--- src/rtl/fifo_wr_arbiter.sv ---
`default_nettype none
// ============================================================================
// Module      : fifo_wr_arbiter
// Description : Arbitrates two requesters (register-file read response, one
//               word; ALU result, two words) onto a single TX FIFO write port.
//               A granted transaction is captured into a holding register and
//               then written word by word, stalling while the FIFO is full.
//               Optional feature macro: ARB_RR_EN. When defined, simultaneous
//               requests are resolved by a 1-bit round-robin pointer. When
//               undefined, RF has fixed priority over ALU.
// Ports       : clk       - block clock, rising edge
//               rst       - asynchronous active-high reset
//               req_rf    - RF requester, one word to send
//               rf_data   - RF word, valid while req_rf is high
//               gnt_rf    - one-cycle accept pulse to RF requester
//               req_alu   - ALU requester, two words to send
//               alu_data  - ALU result, valid while req_alu is high
//               gnt_alu   - one-cycle accept pulse to ALU requester
//               fifo_full - TX FIFO full flag (write-domain synchronised)
//               wr_data   - FIFO write data
//               wr_inc    - FIFO write strobe, one word per high cycle
//               busy      - high whenever a transaction is in progress
// Revision    : 1.0 - initial release
// ============================================================================
module fifo_wr_arbiter #(
  parameter int DATA_WIDTH    = 8,
  parameter int ALU_OUT_WIDTH = 16
) (
  input  logic                     clk,
  input  logic                     rst,
  input  logic                     req_rf,
  input  logic [DATA_WIDTH-1:0]    rf_data,
  output logic                     gnt_rf,
  input  logic                     req_alu,
  input  logic [ALU_OUT_WIDTH-1:0] alu_data,
  output logic                     gnt_alu,
  input  logic                     fifo_full,
  output logic [DATA_WIDTH-1:0]    wr_data,
  output logic                     wr_inc,
  output logic                     busy
);

  localparam int C_HOLD_W = 2 * DATA_WIDTH;

  typedef enum logic [1:0] {
    IDLE        = 2'd0,
    SEND_RF     = 2'd1,
    SEND_ALU_LO = 2'd2,
    SEND_ALU_HI = 2'd3
  } state_t;

  state_t              r_state;
  state_t              w_state_nxt;
  logic [C_HOLD_W-1:0] r_hold;
  logic                w_pick_alu;

`ifdef ARB_RR_EN
  // Pointer high means ALU is favoured on a tie; it flips to the loser
  // after every grant, so a lone request is still granted immediately.
  logic r_rr_alu;

  always_comb begin
    w_pick_alu = req_alu && (!req_rf || r_rr_alu);
  end

  always_ff @(posedge clk or posedge rst) begin
    if (rst) begin
      r_rr_alu <= 1'b0;
    end else if (r_state == IDLE && (req_rf || req_alu)) begin
      r_rr_alu <= !w_pick_alu;
    end
  end
`else
  always_comb begin
    w_pick_alu = req_alu && !req_rf;
  end
`endif

  // Next state and outputs. Grants are gated by rst so that a requester
  // holding its request through reset sees no accept pulse.
  always_comb begin
    w_state_nxt = r_state;
    gnt_rf      = 1'b0;
    gnt_alu     = 1'b0;
    wr_inc      = 1'b0;
    wr_data     = '0;
    case (r_state)
      IDLE: begin
        if (!rst && (req_rf || req_alu)) begin
          if (w_pick_alu) begin
            gnt_alu     = 1'b1;
            w_state_nxt = SEND_ALU_LO;
          end else begin
            gnt_rf      = 1'b1;
            w_state_nxt = SEND_RF;
          end
        end
      end
      SEND_RF: begin
        wr_data = r_hold[DATA_WIDTH-1:0];
        wr_inc  = !fifo_full;
        if (!fifo_full) w_state_nxt = IDLE;
      end
      SEND_ALU_LO: begin
        wr_data = r_hold[DATA_WIDTH-1:0];
        wr_inc  = !fifo_full;
        if (!fifo_full) w_state_nxt = SEND_ALU_HI;
      end
      SEND_ALU_HI: begin
        wr_data = r_hold[C_HOLD_W-1:DATA_WIDTH];
        wr_inc  = !fifo_full;
        if (!fifo_full) w_state_nxt = IDLE;
      end
      default: begin
        w_state_nxt = IDLE;
      end
    endcase
  end

  always_comb begin
    busy = (r_state != IDLE);
  end

  always_ff @(posedge clk or posedge rst) begin
    if (rst) begin
      r_state <= IDLE;
    end else begin
      r_state <= w_state_nxt;
    end
  end

  // Words are sent from this copy, so requester inputs may change freely
  // once the grant has been taken.
  always_ff @(posedge clk or posedge rst) begin
    if (rst) begin
      r_hold <= '0;
    end else if (gnt_alu) begin
      r_hold <= alu_data;
    end else if (gnt_rf) begin
      r_hold <= {{DATA_WIDTH{1'b0}}, rf_data};
    end
  end

endmodule
`default_nettype wire

--- config.mk ---
export PLATFORM = ihp-sg13g2
export DESIGN_NAME = fifo_wr_arbiter
export DESIGN_NICKNAME = d
export VERILOG_FILES = /design/src/rtl/fifo_wr_arbiter.sv
export SDC_FILE = /design/constraint.sdc
export NUM_CORES = 1
export LEC_CHECK = 0
export BUFFER_PORTS_ARGS = -buffer_cell sg13g2_buf_2
export CAP_MARGIN = 40
export CORE_MARGIN = 22
export CORE_UTILIZATION = 40
export CTS_CLUSTER_SIZE = 8
export DETAILED_ROUTE_END_ITERATION = 6
export PLACE_DENSITY = 0.7
export SKIP_LAST_GASP = 1
export SYNTH_ARGS = -nofsm -noshare
export SYNTH_HDL_FRONTEND = slang
export SYNTH_SLANG_ARGS = --single-unit
export TNS_END_PERCENT = 50
--- constraint.sdc ---
create_clock -name clk -period 1.1 [get_ports clk]
set_input_delay 0.11 -clock clk [delete_from_list [all_inputs] [get_ports clk]]
set_output_delay 0.11 -clock clk [all_outputs]
set_load 0.005 [all_outputs]
* After elaboration in Yosys (flattened, before gate mapping) *
Cells that the tools add are included.

storage, ports and cells
  bits in registers = 18
  input port bits = 29
  output and inout bits = 12
  logic and storage cells = 36

cells by class
  equality and inequality tests = 6
  muxes and demuxes = 15
  reduce and logical (&&, ||, !) cells = 13

operators by type and width
  cell                                                             number
  16-bit two-way mux                                               2
  8-bit case mux with 2 select lines                               1
  2-bit two-way mux                                                4
  1-bit two-way mux                                                7
  2-bit inequality test, second input constant                     3
  2-bit case mux with 3 select lines                               1
  2-bit == test, second input constant                             2
  2-bit nonzero test                                               2
  2-bit OR reduction                                               2
  1-bit zero test                                                  3
  3-bit AND reduction                                              1
  3-bit OR reduction                                               1
  2-bit by 1-bit == test with 1-bit output, second input constant  1
  1-bit logical AND                                                2
  2-bit zero test                                                  1
  1-bit logical OR                                                 1

* Logic depth before layout (Yosys ltp) *
Gate-level depths: netlist (run 1).

  depth after elaboration = 7
  mapped depth = 6
  mapped depth without buffers = 4

* Worst setup path after synthesis (run 1) *
Ideal clock, no wire load.

  kind = register to register
  start = register r_state[0]
  end = register r_hold[0]
  library setup time = 125 ps
  arrival = 781 ps
  data required time = 975 ps
  path slack = 194 ps
  stages on the path, launching flop included = 6
  path buffers = 1
  period minus slack after synthesis = 906 ps
  cells stage by stage = dfrbpq_1 > or2_1 > nor3_2 > buf_8 > nand2b_1 > a22oi_1

on the way
  cells in the longest elaborated chain, start to end = 3
  elaborated cells between the ends (all ways) = 5
  those cells by class = 3 x mux; 2 x reduce/logical

RTL lines
  item                                                             line  RTL
  start: declaration                                               52    state_t r_state;
  start signal: assignment                                         128   r_state <= w_state_nxt;
  2-bit zero test (*)                                              87    case (r_state)
  1-bit two-way mux                                                87
  16-bit two-way mux / 2-bit nonzero test (equally long branches)  n/a
  end signal: assignment                                           138   r_hold <= alu_data;
  end signal: assignment                                           140   r_hold <= {{DATA_WIDTH{1'b0}}, rf_data};
  end: declaration                                                 54    logic [C_HOLD_W-1:0] r_hold;

Every way passes the cells marked *; elsewhere a longest branch is shown, timed or not.
A chain may end at the register's enable or synchronous reset.

* Worst setup path in the final report (run 1) *
  start = register r_state[1]
  end = output port gnt_alu

on the way
  cells in the longest elaborated chain, start to end = 2

RTL lines
  item               line  RTL
  2-bit zero test    87
  1-bit two-way mux  87
  end: declaration   36    output logic gnt_alu,

No other way between the ends.

==> flow_summary.ini, run 1 <==
[placed_design]
portBuffers = 40
post-place-ws_ps = 82.68
placed_cell_area_um2 = 2253
place_congestion = 0.4886
dpl.hpwl_um = 3367

[routing]
ant_nets = 0
routed_wirelength_um = 4347
vias_per_cell = 5.335
vias = 955
drc = 0
drt_iter0_markers = 74
first_pass_iters = 4
wire_per_inst_um = 24.28

[floorplan]
num_rows = 17
die_x_um = 111.9
tap_cells = 0
ios = 41
fp.dieArea_um2 = 12530
die_h_um = 111.9
core-area_um2 = 4349
initial_core_util_pct = 42.43

[layout]
final_util_pct = 54.94
post-route-cell-area_um2 = 2390
seqCellArea_um2 = 885.4
fill_cells = 257
fin_nets = 208
antenna_cells = 0
syn_to_final_growth_pct = 29.50
multiInputGateArea_um2 = 743.9
drive_gt1_share_pct = 36.31

[timing]
worst_slew_pin_slew_ps = 233.3
rsz0062_at_grt = true
setup_viol = 0
maxSlewViolCount = 0
finalHoldViolCount = 0
period_needed_ps = 1072
fmax_mhz = 933.2
drv_fanout = 0
period_share_pct = 97.41
fin_worst_skew_ps = 3.904
relSlewSlack_pct = 90.69
setup_ws_ps = 28.47

[logic_synthesis]
yosys_warnings = 1
synth_seq_cells = 18
synth_top_cells_by_area = dfrbpq_1 48%, a22oi_1 14%, inv_1 7.7%
yosys.area.top_type_share_pct = 47.81
ys_seq_area_share_pct = 47.81
yosys.area.top_type = dfrbpq_1
synthFlopType = dfrbpq_1
syn_area_um2 = 1845
syn_area_per_cell_um2 = 15.91
synth_nets = 145
ys_types = 19
synthCells = 116

[clock_tree]
clk_transition_reported_paths_ps = 60
postCtsHoldBufs = 0
clockRootBuffer = buf_2
cts_sinks = 18
clock_latency_ps = 190
ctsHtreeMaxLevel = 2
clockBufferDepth = 2
numCtsBuffers = 5
cts_tree = done

[pwr]
total_power_mw = 2.760
vdd_ir_drop_max_mv = 10.02
p_leak_nw = 135.2
p_per_area_nw_per_um2 = 1155

[grt]
grt_pass1_wl_um = 6616
overflow = 0
grt_max_degree = 9
grt_pass1_vias = 1026
grtUsageTotal_pct = 4.879
antenna_found_initial = 0

[run_status]
outcome = completed

[critical_path]
worst-setup-path-type = register to output pin
cp_max_fo = 8
required_ps = 990
crit_slowest_cell = dfrbpq_2
crit_chain = or2_1 > nor3_2 > buf_8 > buf_4 > buf_2
worstPathArrival_ps = 960
slowest_delay_ps = 210
path_buf_inv = 3
cp_top_family = buffers and inverters
crit_path_end_kind = output pin
crit_path_start_kind = register

[run]
max-cap-violations = 0

[hold_path]
hp-class = input pin to register
[cell families after synthesis]
logic type             Yosys count  synth area share (%)
AO/OA/AOI/OAI                   39                 23.86
buffers and inverters           33                 12.49
AND/OR/NAND/NOR                 20                 9.936
flip-flops                      18                 47.81
multiplexers                     6                 5.903
[cell type report]
class                           instances  area share [%]
Clock buffer                            5           1.898
Clock inverter                          2          0.4556
Inverter                               26           5.923
Multi-Input combinational cell         65           31.13
Timing Repair Buffer                   63           23.54
Sequential cell                        18           37.05
[path summary, 6_finish.rpt]
check	cells after the start	end	slack, ps	from
max	5	gnt_alu	30	r_state[1]
min	3	r_hold[2]	90	rf_data[2]
max reg2reg	7	r_hold[6]	80	r_state[1]
min reg2reg	2	r_hold[4]	320	r_hold[4]
max in group asynchronous	3	r_hold[3]	490	rst
min in group asynchronous	2	r_hold[7]	310	rst
[stage by stage]
stage / instances / hold slack [ps] / TNS (ps)
floorplan: 116 / 218.1 / 0
finish: 179 / 92.34 / 0
detailed placement: 164 / 286.7 / 0
global route: 179 / 74.24 / -69.44
global placement: 164 / 285.2 / 0
CTS: 171 / 81.88 / -0.1349
[placed cells by master, fill, tap and decap left out, types with 2 or more instances in the layout]
| master | n |
|---|---|
| o21ai_1 | 5 |
| mux2_1 | 6 |
| inv_1 | 28 |
| buf_1 | 16 |
| a22oi_1 | 24 |
| nor3_2 | 2 |
| a21oi_2 | 8 |
| dfrbpq_1 | 16 |
| a21oi_1 | 2 |
| nand2b_1 | 9 |
| nand2_1 | 4 |
| buf_2 | 50 |
| dfrbpq_2 | 2 |
[sequential cells by signal, summed over array words and instances (netlist names)]
name and flops:
r_state 2, r_hold 16
[cells in the mapped netlist, types with 2 or more instances]
cell / instances
inv_1: 26
a21oi_1: 2
nand2_1: 4
dfrbpq_1: 18
nand2b_1: 9
a22oi_1: 24
buf_1: 2
buf_8: 2
o21ai_1: 5
buf_2: 3
mux2_1: 6
a21oi_2: 8
[timing repair]
item                                    in CTS  in global routing
setup buffers                                0                  8
endpoints found under the setup margin       7                  7
gates resized for setup                      5                  1
pin swaps                                    1                  2
[tightest hold or removal path, cell delays in order]
cell      delay, ps
buf_2            60
nand2b_1         40
a22oi_1          50
[layer usage]
layer / track usage (%) / routed length [µm] / vias up
Metal1: - / - / 531
Metal2: 14.76 / 2880 / 404
Metal3: 5.962 / 1393 / 20
Metal4: 0 / 74 / 0
Metal5: 0 / 0 / -
[report_power, final]
| group | internal, mW | switching (mW) | total (mW) |
|---|---|---|---|
| Sequential | 1.28 | 0.116 | 1.40 |
| Clock | 0.0960 | 0.151 | 0.247 |
| Combinational | 0.570 | 0.544 | 1.11 |
| Total | 1.95 | 0.810 | 2.76 |
No activity file was read; power rests on OpenSTA's default activity.
==> inputs of run 2 (changes only) <==
==> constraint.sdc (replaced) <==
create_clock -name clk -period 1.1 [get_ports clk]
set_input_delay 0.055 -clock clk [delete_from_list [all_inputs] [get_ports clk]]
set_output_delay 0.055 -clock clk [all_outputs]
set_load 0.005 [all_outputs]
==> run 2 against run 1 <==
Compared with the run above: count of clock-buffer cells in the layout is the same; cell area fell by 2.4%; non-clock buffer count down 9; register-to-register slack barely moved; critical path depth did not move; setup slack improved by 10 ps; combinational power fell by 5%; critical path type unchanged; critical endpoint unchanged.
==> flow_summary.ini, run 2 (same netlist as run 1, synthesis figures left out) <==
[run_status]
outcome = completed

[critical_path]
worstPathArrival_ps = 1010
required_ps = 1040
timing.rr.start = r_state[1]
reg2regPathDepth = 5
rrSetupSlack_ps = 90
cp_max_fo = 8
crit_path_end_kind = output pin
crit_path_end = gnt_alu
worst-setup-path-type = register to output pin
crit_path_start_kind = register
worst_r2r_endpoint = r_hold[1]
startpoint = r_state[1]

[pwr]
p_per_area_nw_per_um2 = 1161
p_leak_nw = 137.6
vdd_ir_drop_max_mv = 14.46
total_power_mw = 2.710

[grt]
grt_max_degree = 9
grt_pass1_vias = 993
overflow = 0
grt_pass1_wl_um = 6357
grtUsageTotal_pct = 4.729
antenna_found_initial = 0

[floorplan]
die_h_um = 111.9
initial_core_util_pct = 42.43
ios = 41
die_x_um = 111.9
tap_cells = 0
core-area_um2 = 4349
fp.dieArea_um2 = 12530
num_rows = 17

[routing]
vias = 935
wire_per_inst_um = 24.62
first_pass_iters = 4
routed_wirelength_um = 4185
drt_iter0_markers = 60
drc = 0
vias_per_cell = 5.500
ant_nets = 0

[placed_design]
portBuffers = 40
dpl.hpwl_um = 3367
place_congestion = 0.4869
post-place-ws_ps = 77.53

[timing]
fmax_mhz = 942.3
fin_worst_skew_ps = 4.940
setup_ws_ps = 38.75
worst_slew_pin_slew_ps = 319.9
finalHoldViolCount = 0
relSlewSlack_pct = 87.24
setup_viol = 0
drv_fanout = 0
period_needed_ps = 1061
period_share_pct = 96.48
maxSlewViolCount = 0
rsz0062_at_grt = true

[layout]
fin_nets = 199
final_common_cell = buf_2
regMostFlops = r_hold
drive_gt1_share_pct = 37.65
fill_cells = 264
antenna_cells = 0
final_util_pct = 53.65
final_cell_mix = 48 x buf_2, 28 x inv_1, 24 x a22oi_1
largest_reg_flops = 16
syn_to_final_growth_pct = 26.45
reg_top3 = r_hold x16, r_state x2

[clock_tree]
ctsHtreeMaxLevel = 2
numCtsBuffers = 5
clockBufferDepth = 2
clockRootBuffer = buf_2
clk_transition_reported_paths_ps = 60
cts_sinks = 18
postCtsHoldBufs = 0
clock_latency_ps = 200
cts_tree = done

[run]
max-cap-violations = 0

[hold_path]
hp-class = input pin to register
-- run 2: cell count changes in the layout (fill, tap and decap cells not counted) --
cell / before / now
nor3_2: 2 / 1
buf_1: 16 / 6
dfrbpq_2: 2 / 1
buf_4: 1 / 4
buf_2: 50 / 48
nor3_1: 0 / 1
dfrbpq_1: 16 / 17
-- run 2: worst min path at each step --
stage	from	to	slack (ps)	depth (start not counted)
final	rf_data[2]	r_hold[2]	30	3
after global routing	rf_data[0]	r_hold[0]	10	3
after CTS	rf_data[2]	r_hold[2]	30	3
after detailed placement	alu_data[11]	r_hold[11]	230	3
after global placement	rf_data[3]	r_hold[3]	230	3
after floorplan	fifo_full	wr_inc	140	1
-- run 2: through the flow --
step           hold slack (ps)  instance area, µm²  cells  TNS, ps
2_1_floorplan            135.0                1845    116        0
3_3_place_gp             230.3                2263    163        0
3_5_place_dp             234.5                2263    163        0
4_1_cts                  26.53                2324    170        0
5_1_grt                  10.79                2333    170   -34.24
6_report                 29.15                2333    170        0
-- run 2: area by class of cell --
type / count / area, µm² / share of cell area [%]
sequential: 18 / 883.6 / 37.87
multi-input combinational: 65 / 736.6 / 31.57
timing repair buffer: 54 / 515.3 / 22.08
inverter: 26 / 141.5 / 6.065
clock buffer: 5 / 45.36 / 1.944
clock inverter: 2 / 10.89 / 0.4666
-- run 2: where the power goes --
part	internal, mW	switching [mW]
registers	1.28	0.119
logic	0.547	0.512
clock network	0.0959	0.155
total	1.92	0.786
-- run 2: metal layers --
layer / wire, µm / vias to the layer above / GRT usage (%)
Metal5: 0 / - / 0
Metal2: 2691 / 410 / 14.10
Metal4: 43 / 0 / 0
Metal3: 1451 / 11 / 5.933
Metal1: - / 514 / -
-- run 2: timing repair --
action | in CTS | in global routing
resized for setup | 3 | 2
pin swaps | 0 | 1
setup buffers | 0 | 1
endpoints found under the hold margin | 0 | 0
endpoints found under the setup margin | 7 | 6
-- run 2: critical path: stages, from the launching register on --
cell,delay (ps)
dfrbpq_1,220
or2_1,150
nor3_2,140
buf_8,120
buf_4,110
buf_2,80
